### config.mk
export PLATFORM = asap7
export DESIGN_NAME = register_file
export DESIGN_NICKNAME = d
export VERILOG_FILES = /design/src/rtl/register_file.sv
export SDC_FILE = /design/constraint.sdc
export NUM_CORES = 1
export LEC_CHECK = 0
export BUFFER_PORTS_ARGS = -buffer_cell BUFx2_ASAP7_75t_R
export CAP_MARGIN = 10
export CELL_PAD_IN_SITES_DETAIL_PLACEMENT = 1
export CELL_PAD_IN_SITES_GLOBAL_PLACEMENT = 1
export CORE_ASPECT_RATIO = 2
export CORE_MARGIN = 1.5
export CORE_UTILIZATION = 40
export CORNER = WC
export DETAILED_ROUTE_END_ITERATION = 10
export PLACE_DENSITY = 0.71
export SYNTH_ARGS = -nofsm -noshare
export SYNTH_HDL_FRONTEND = slang
export SYNTH_SLANG_ARGS = --single-unit
### constraint.sdc
# times in ps, capacitances in fF
create_clock -name clk -period 415 [get_ports clk]
set_input_delay 83 -clock clk [delete_from_list [all_inputs] [get_ports clk]]
set_output_delay 83 -clock clk [all_outputs]
set_load 1 [all_outputs]
### src/rtl/register_file.sv
// register_file: multi-entry register file with one write port and two
// independent registered read ports (1-cycle read latency).
// Optional feature macro: REGISTER_FILE_BYPASS_EN
//   defined   -> a read of the address being written in the same cycle
//                returns the new write data (write-first)
//   undefined -> such a read returns the entry's pre-write value (read-first)
// Reset is synchronous and active-low; addresses >= REG_COUNT are ignored
// for writes and read back as zero.
module register_file #(
  parameter int                   BIT_WIDTH   = 32,
  parameter int                   REG_COUNT   = 16,
  parameter logic [BIT_WIDTH-1:0] RESET_VALUE = '0,
  localparam int                  ADDR_W      = (REG_COUNT > 1) ? $clog2(REG_COUNT) : 1
) (
  input  logic                 clk,
  input  logic                 reset,
  input  logic                 wr_en,
  input  logic [ADDR_W-1:0]    wr_addr,
  input  logic [BIT_WIDTH-1:0] wr_data,
  input  logic                 rd0_en,
  input  logic [ADDR_W-1:0]    rd0_addr,
  output logic [BIT_WIDTH-1:0] rd0_data,
  output logic                 rd0_valid,
  input  logic                 rd1_en,
  input  logic [ADDR_W-1:0]    rd1_addr,
  output logic [BIT_WIDTH-1:0] rd1_data,
  output logic                 rd1_valid
);

  // Entry count expressed at address width + 1 so the range compare is exact.
  localparam logic [ADDR_W:0] COUNT_W = REG_COUNT[ADDR_W:0];

  // True when the address selects an implemented entry.
  function automatic logic in_range(input logic [ADDR_W-1:0] addr);
    return ({1'b0, addr} < COUNT_W);
  endfunction

  logic [BIT_WIDTH-1:0] mem_q [REG_COUNT];
  logic [BIT_WIDTH-1:0] mem_d [REG_COUNT];

  logic [BIT_WIDTH-1:0] rd0_data_q, rd0_data_d;
  logic [BIT_WIDTH-1:0] rd1_data_q, rd1_data_d;
  logic                 rd0_valid_q, rd0_valid_d;
  logic                 rd1_valid_q, rd1_valid_d;

  logic                 wr_hit_s;
  logic [BIT_WIDTH-1:0] rd0_mem_s, rd1_mem_s;
  logic [BIT_WIDTH-1:0] rd0_sel_s, rd1_sel_s;

  // A write only lands when it targets an implemented entry.
  assign wr_hit_s = wr_en & in_range(wr_addr);

  // Stored value seen by each read port; unimplemented addresses read as zero.
  assign rd0_mem_s = in_range(rd0_addr) ? mem_q[rd0_addr] : {BIT_WIDTH{1'b0}};
  assign rd1_mem_s = in_range(rd1_addr) ? mem_q[rd1_addr] : {BIT_WIDTH{1'b0}};

`ifdef REGISTER_FILE_BYPASS_EN
  // Write-first: forward the in-flight write data on a same-address read.
  assign rd0_sel_s = (wr_hit_s && (rd0_addr == wr_addr)) ? wr_data : rd0_mem_s;
  assign rd1_sel_s = (wr_hit_s && (rd1_addr == wr_addr)) ? wr_data : rd1_mem_s;
`else
  // Read-first: a same-address read sees the value before this cycle's write.
  assign rd0_sel_s = rd0_mem_s;
  assign rd1_sel_s = rd1_mem_s;
`endif

  // Next-state for the storage array and both read ports.
  always_comb begin
    mem_d       = mem_q;
    rd0_data_d  = rd0_data_q;
    rd0_valid_d = 1'b0;
    rd1_data_d  = rd1_data_q;
    rd1_valid_d = 1'b0;

    if (wr_hit_s) begin
      mem_d[wr_addr] = wr_data;
    end else begin
      mem_d = mem_q;
    end

    if (rd0_en) begin
      rd0_data_d  = rd0_sel_s;
      rd0_valid_d = 1'b1;
    end else begin
      rd0_data_d  = rd0_data_q;
      rd0_valid_d = 1'b0;
    end

    if (rd1_en) begin
      rd1_data_d  = rd1_sel_s;
      rd1_valid_d = 1'b1;
    end else begin
      rd1_data_d  = rd1_data_q;
      rd1_valid_d = 1'b0;
    end
  end

  // State registers; synchronous reset wins over any write or read request.
  always_ff @(posedge clk) begin
    if (!reset) begin
      for (int i = 0; i < REG_COUNT; i++) begin
        mem_q[i] <= RESET_VALUE;
      end
      rd0_data_q  <= {BIT_WIDTH{1'b0}};
      rd0_valid_q <= 1'b0;
      rd1_data_q  <= {BIT_WIDTH{1'b0}};
      rd1_valid_q <= 1'b0;
    end else begin
      mem_q       <= mem_d;
      rd0_data_q  <= rd0_data_d;
      rd0_valid_q <= rd0_valid_d;
      rd1_data_q  <= rd1_data_d;
      rd1_valid_q <= rd1_valid_d;
    end
  end

  assign rd0_data  = rd0_data_q;
  assign rd0_valid = rd0_valid_q;
  assign rd1_data  = rd1_data_q;
  assign rd1_valid = rd1_valid_q;

endmodule

* Yosys cells after proc, flatten, opt, wreduce, memory -nomap -nowiden *
Index checks and enable logic that the tools add are counted.

storage, ports and cells
  bits in latches = 0
  input port bits = 49
  bits in read-only memories = 0
  flip-flop bits (word level) = 578
  word-level logic and storage cells = 39
  RAM bits = 0
  output and inout bits = 66
  memories kept = 0

cells by class
  mux-type cells = 11
  order comparisons = 4
  divide/modulo/power cells = 0
  add/sub/neg operators = 0
  bitwise gates (word level) = 3
  reductions and logical operators = 1
  $mul = 0
  shift-type cells = 0
  equal/unequal tests = 0

operator list
  operator                                                              number
  512-bit bitwise mux                                                   1
  32-bit binary-select mux with 4-bit select                            2
  32-bit two-way mux                                                    5
  32-bit demux with 4-bit select                                        1
  5-bit greater-or-equal comparator, second input constant              3
  4-bit inverter with 5-bit output                                      3
  5-bit by 1-bit < comparator with 1-bit output, second input constant  1
  1-bit two-way mux                                                     2
  1-bit logical AND                                                     1

* Depth between registers and ports, before layout *
Gate-level depths: netlist (run 1).

  depth after elaboration = 6
  depth in mapped cells = 9

* Worst setup path before layout (run 1) *
No wires, ideal clock.

  path kind = in2reg
  start = input wr_addr[2]
  end = register mem_q[203] in the netlist's numbering
  data arrival time = 391.7 ps
  path buffers = 4
  setup time = 27.6 ps
  cell stages on the path = 8
  setup slack = -4.2 ps
  path through = BUFx2 INVx1 AND2x2 NAND2x1 BUFx3 BUFx2 OA211x2 BUFx2

between the ends
  longest elaborated chain between the ends = 6
  elaborated cells between the ends (all ways) = 7

RTL lines
  item                                                                                                                      line  text
  from (decl)                                                                                                               18    input logic [ADDR_W-1:0] wr_addr,
  4-bit inverter with 5-bit output (not written as such) *                                                                  76    mem_d[wr_addr] = wr_data;
  5-bit greater-or-equal comparator (not written as such) or 5-bit by 1-bit < comparator with 1-bit output (tied branches)  76
  1-bit logical AND (not written as such)                                                                                   76
  32-bit two-way mux (not written as such)                                                                                  76
  32-bit demux with 4-bit select *                                                                                          76
  512-bit bitwise mux *                                                                                                     76
  to (signal assigned)                                                                                                      109   mem_q <= mem_d;
  to (decl)                                                                                                                 38    logic [BIT_WIDTH-1:0] mem_q [REG_COUNT];

Every way passes the cells marked *; elsewhere a longest branch is shown, timed or not.
A chain may end at the register's enable or synchronous reset.

* Worst setup path after layout (run 1) *
  start = register rd1_data_q[16] (netlist: rd1_data[16])
  end = output rd1_data[16]

RTL lines
  item                    line  text
  from (decl)             42    logic [BIT_WIDTH-1:0] rd1_data_q, rd1_data_d;
  from (signal assigned)  106   rd1_data_q <= {BIT_WIDTH{1'b0}};
  from (signal assigned)  112   rd1_data_q <= rd1_data_d;
  to (decl)               26    output logic [BIT_WIDTH-1:0] rd1_data,

No word-level cell between the ends.

==> results of run 1 <==
-- kinds of logic (layout without fill, tap and decap cells) --
kind of cell           after synthesis  count (layout)  synth area share
AOI/OAI and AO/OA                 1288            1288            0.2875
and+or+nand+nor                   1118            1118            0.1999
buffers and inverters             1303             781            0.1758
DFF                                578             578            0.3368
-- cells in the final DEF (no fill, tap or decap), drive strengths merged --
| master | n |
|---|---|
| AND2 | 9 |
| AND3 | 2 |
| AO21 | 199 |
| AO33 | 12 |
| BUF | 440 |
| DFFHQN | 578 |
| INV | 341 |
| NAND2 | 915 |
| NOR2 | 56 |
| OA21 | 65 |
| OA211 | 1012 |
| OR3 | 5 |
| OR4 | 130 |
| OR5 | 1 |
-- path summary, 6_finish.rpt --
path                              from                         to
max          rd1_data[16]$_SDFFE_PN0P_               rd1_data[16]
min                             rd1_en       rd1_valid$_SDFF_PN0_
max reg2reg    mem_q[180]$_SDFFE_PN0P_  rd1_data[20]$_SDFFE_PN0P_
min reg2reg    mem_q[231]$_SDFFE_PN0P_    mem_q[231]$_SDFFE_PN0P_
-- sequential cells by signal, indices dropped and copies added, names as in the netlist --
signal / cells
mem_q: 512
rd0_data: 32
rd1_data: 32
rd0_valid: 1
rd1_valid: 1
-- power groups by stage --
stage	Combinational [mW]	Clock (mW)	Sequential, mW
2_1_floorplan	0.357	0	1.42
3_3_place_gp	0.430	0	1.42
3_5_place_dp	0.433	0	1.42
4_1_cts	0.435	1.18	1.38
5_1_grt	0.454	1.22	1.38
6_report	0.436	1.18	1.38
-- worst reg2reg max path, delay by kind of cell, from the launching register on --
| kind | cells | stage delay [ps] |
|---|---|---|
| simple gates | 2 | 83 |
| flops | 1 | 107 |
| compound gates | 3 | 153 |
-- per-stage QoR --
| step | setup slack (ps) | instances | utilization | setup TNS [ps] |
|---|---|---|---|---|
| after floorplan | -0.02448 | 4287 | - | -0.1168 |
| after global placement | -37.22 | 4080 | 0.3846 | -3092 |
| after detailed placement | -38.12 | 4080 | 0.3846 | -3578 |
| after CTS | 10.31 | 4133 | 0.3984 | 0 |
| after global routing | 10.98 | 4133 | 0.3984 | 0 |
| final | 22.05 | 4133 | 0.3984 | 0 |
-- area by class of cell --
| type | count | share of cell area |
|---|---|---|
| clock buffers | 44 | 0.03296 |
| flip-flops and latches | 578 | 0.3414 |
| multi-input cells | 2406 | 0.4939 |
| repair buffers | 396 | 0.07897 |
| well taps | 368 | 0.02173 |
| inverters | 332 | 0.02947 |
| clock inverters | 9 | 0.001595 |
-- routing by layer --
metal / routed length, µm / part of all wire / global-route usage / vias up
M3: 8397 / 0.56 / 0.2775 / 2014
M6: 3 / 0.00020 / 0.0001663 / 2
M2: 5134 / 0.34 / 0.2432 / 21500
M1: - / - / - / 13100
M4: 1282 / 0.085 / 0.01668 / 131
M7: 14 / 0.00093 / 0.0009211 / -
M5: 292 / 0.019 / 0.01856 / 4
==> results.cfg, run 1 <==
[worst_setup_path]
ff2ff_path_depth = 5
endpoint_kind = primary output
worst-path-buf-inv = 2
path_depth = 2
crit_path_max_incr_delay_ps = 76
crit_family = buffers and inverters
cp_max_fo = 2
cp_cell_sequence = INVx1 > BUFx2
arrival_ps = 310
r2r_slack_ps = 64
critPathSlowestCell = DFFHQNx1
crit_type = flip-flop to primary output
cp.required_ps = 332
worst_setup_path_start_kind = flip-flop

[synthesis]
ys_seq_elements = 578
synth_most_common_cell = OA211x2
syn_area_per_cell_um2 = 0.1167
yosys.cell_types.count = 20
synth-main-ff-cell = DFFHQNx1
syn_nets = 4336
synth_warnings = 1
synth_top_area_share = 0.3368
syn-cell-area_um2 = 500.4
synth_common_cells = 1,012 x OA211x2, 910 x NAND2x1, 872 x BUFx2
synth_cells = 4287
yosysTopAreaCell = DFFHQNx1
async_flop_share = 0
synth_seq_area_share = 0.3368
synth_area_leaders = DFFHQNx1 34%, OA211x2 24%, NAND2x1 16%, BUFx2 13%, AO21x1 3.5%

[detailed_routing]
drt_iter0_drc = 970
post_drt_via_cell_ratio = 8.890
antenna_left = 0
route.detailed.drc = 0
wl_per_cell_um = 3.659
via_count = 36740
wirelength_mm = 15.12
dr.pass1.iters = 4

[die]
coreArea_um2 = 1239
num_rows = 184
start_util = 0.4037
dieArea_um2 = 1485
die_w_um = 28.01
die_h_um = 53.02
num_io_pins = 115

[clock_network]
tritoncts = built
cts_inserted_buffers = 29
htreeDepth = 1
clockRootBuffer = BUFx16f
cts_setup_buffers = 0
clock_sink_count = 578
hold_buffers = 0
cts.path.max_buffers = 3
clock_latency_ps = 127
cts-resized-gates = 0
cts.clk_slew.worst_paths_ps = 24

[final_layout]
final_cell_area_um2 = 493.7
synthToLayoutAreaGrowth_pct = -1.326
nFillCells = 7422
multiInputGateArea_um2 = 243.9
layout.nets = 3792
drive_above_1_share = 0.4125
n_antenna_cell = 0
seqCellArea_um2 = 168.5

[power_and_ir_drop]
power_frac_seq = 0.461
p_leak_nw = 6708
powerDensity_nw_per_um2 = 6063
combPwrFrac = 0.146
p_sw_frac = 0.2477
power_mw = 2.993
intPower_mw = 2.245
power.share.clock = 0.393
p_sw_uw = 741.6
ir_drop_uv = 3014

[grt]
grt_pass1_vias = 32400
gr-total-overflow = 0
grt_pass1_wl_mm = 21.18
grt_usage = 0.1168
grt_max_degree = 68

[timing]
slew_viol_final = 0
grt_setup_unrepaired = false
finalCriticalPeriod_ps = 392.9
slew_headroom = 0.4098
fin_worst_skew_ps = 12.93
fmax_mhz = 2545
worst_slew_pin_slew_ps = 188.9
hold_viol = 0
period_share = 0.9469
final-setup-viol-count = 0
holdWs_ps = 36.41

[worst_hold_path]
hp-class = input pin to flip-flop
min_path_cells = 2

[placed_design]
dpl.hpwl_mm = 10.30
routabilityCongestion = 0.5742
portBuffers = 114
place_area_um2 = 476.7

[outcome]
status = complete, no violations

[job]
max_cap_viol_count = 0
Power figures use the tool's default switching activity.
==> inputs of run 2 (changes only) <==
--- a/config.mk
+++ b/config.mk
@@ -6,7 +6,7 @@
 export NUM_CORES = 1
 export LEC_CHECK = 0
 export BUFFER_PORTS_ARGS = -buffer_cell BUFx2_ASAP7_75t_R
-export CAP_MARGIN = 10
+export CAP_MARGIN = 40
 export CELL_PAD_IN_SITES_DETAIL_PLACEMENT = 1
 export CELL_PAD_IN_SITES_GLOBAL_PLACEMENT = 1
 export CORE_ASPECT_RATIO = 2
@@ -14,7 +14,7 @@
 export CORE_UTILIZATION = 40
 export CORNER = WC
 export DETAILED_ROUTE_END_ITERATION = 10
-export PLACE_DENSITY = 0.71
+export PLACE_DENSITY = 0.68
 export SYNTH_ARGS = -nofsm -noshare
 export SYNTH_HDL_FRONTEND = slang
 export SYNTH_SLANG_ARGS = --single-unit
==> constraint.sdc (replaced) <==
# times in ps, capacitances in fF
create_clock -name clk -period 422 [get_ports clk]
set_input_delay 84.4 -clock clk [delete_from_list [all_inputs] [get_ports clk]]
set_output_delay 84.4 -clock clk [all_outputs]
set_load 1 [all_outputs]
==> results.cfg, run 2 (synthesis gave the netlist of run 1 again) <==
[clock_network]
cts.clk_slew.worst_paths_ps = 28
cts.path.max_buffers = 3
cts-resized-gates = 0
tritoncts = built
clock_sink_count = 578
htreeDepth = 1
cts_inserted_buffers = 30
hold_buffers = 0
clock_latency_ps = 126
clockRootBuffer = BUFx16f
cts_setup_buffers = 0

[power_and_ir_drop]
ir_drop_uv = 3300
p_leak_nw = 6675
power_mw = 2.918
powerDensity_nw_per_um2 = 5925

[outcome]
status = complete, no violations

[timing]
grt_setup_unrepaired = false
fmax_mhz = 2543
final-setup-viol-count = 0
slew_headroom = 0.4650
period_share = 0.9319
setup_ws_ps = 28.75
hold_viol = 0
slew_viol_final = 0
worst_slew_pin_slew_ps = 171.2
fin_worst_skew_ps = 13.35
holdWs_ps = 39.69
finalCriticalPeriod_ps = 393.2

[worst_setup_path]
crit_type = flip-flop to primary output
endpoint_kind = primary output
cp_max_fo = 2
cp.required_ps = 338
worst_setup_path_start_kind = flip-flop
arrival_ps = 309

[die]
die_w_um = 28.01
num_io_pins = 115
num_rows = 184
die_h_um = 53.02
start_util = 0.4037
coreArea_um2 = 1239
dieArea_um2 = 1485

[final_layout]
largest_reg_flops = 512
synthToLayoutAreaGrowth_pct = -1.570
final_cell_mix = 1,012 x OA211x2, 910 x NAND2x1, 578 x DFFHQNx1
nFillCells = 7481
drive_above_1_share = 0.4109
layout.nets = 3781
final_common_cell = OA211x2
regMostFlops = mem_q
n_antenna_cell = 0

[detailed_routing]
dr.pass1.iters = 5
via_count = 36810
post_drt_via_cell_ratio = 8.928
wirelength_mm = 15.13
antenna_left = 0
route.detailed.drc = 0
wl_per_cell_um = 3.669
drt_iter0_drc = 897

[placed_design]
dpl.hpwl_mm = 10.05
preCtsSetupSlack_ps = -37.68
routabilityCongestion = 0.5695
portBuffers = 114

[grt]
grt_pass1_wl_mm = 21.32
gr-total-overflow = 0
grt_max_degree = 73
grt_usage = 0.1173
grt_pass1_vias = 32680

[worst_hold_path]
hp-class = input pin to flip-flop

[job]
max_cap_viol_count = 0
==> run 2: path summary, 6_finish.rpt <==
path	end	cells past startpoint	slack, ps	start
setup reg to reg	rd1_data[13]$_SDFFE_PN0P_	5	56	mem_q[173]$_SDFFE_PN0P_
hold / removal	mem_q[282]$_SDFFE_PN0P_	2	40	wr_data[26]
hold reg to reg	mem_q[448]$_SDFFE_PN0P_	2	124	mem_q[448]$_SDFFE_PN0P_
setup / recovery	rd1_data[17]	2	29	rd1_data[17]$_SDFFE_PN0P_
==> run 2: layout make-up <==
cell class,instances,area (µm²),area share
tap,368,10.73,0.02179
timing repair buffer,384,38.02,0.07721
sequential,578,168.5,0.3422
inverter,332,14.55,0.02954
multi-input combinational,2406,243.9,0.4951
clock inverter,10,1.196,0.002428
clock buffer,45,15.60,0.03168
==> run 2: layer usage <==
| metal | up-vias | global-route usage | wire [µm] | part of all wire |
|---|---|---|---|---|
| M7 | - | 0 | 0 | 0 |
| M2 | 21620 | 0.2449 | 5160 | 0.34 |
| M3 | 1984 | 0.2770 | 8364 | 0.55 |
| M5 | 0 | 0.01961 | 333 | 0.022 |
| M6 | 0 | 0 | 0 | 0 |
| M1 | 13080 | - | - | - |
| M4 | 134 | 0.01793 | 1268 | 0.084 |
==> run 2: metrics by stage <==
step,util,setup TNS (ps),area [µm²],std cells
2_1_floorplan,-,0,500.4,4287
3_3_place_gp,0.3838,-1736,475.7,4068
3_5_place_dp,0.3838,-1921,475.7,4068
4_1_cts,0.3974,0,492.5,4123
5_1_grt,0.3974,0,492.5,4123
6_report,0.3974,0,492.5,4123
==> run 2: report_power, final <==
| group | internal [mW] | leakage, nW | switching [mW] |
|---|---|---|---|
| registers | 1.33 | 1490 | 0.0263 |
| logic | 0.188 | 4820 | 0.235 |
| clock network | 0.658 | 362 | 0.476 |
==> run 2: critical path: stages (launching register included) <==
cell      delay [ps]
DFFHQNx1          78
INVx1             51
BUFx2             49
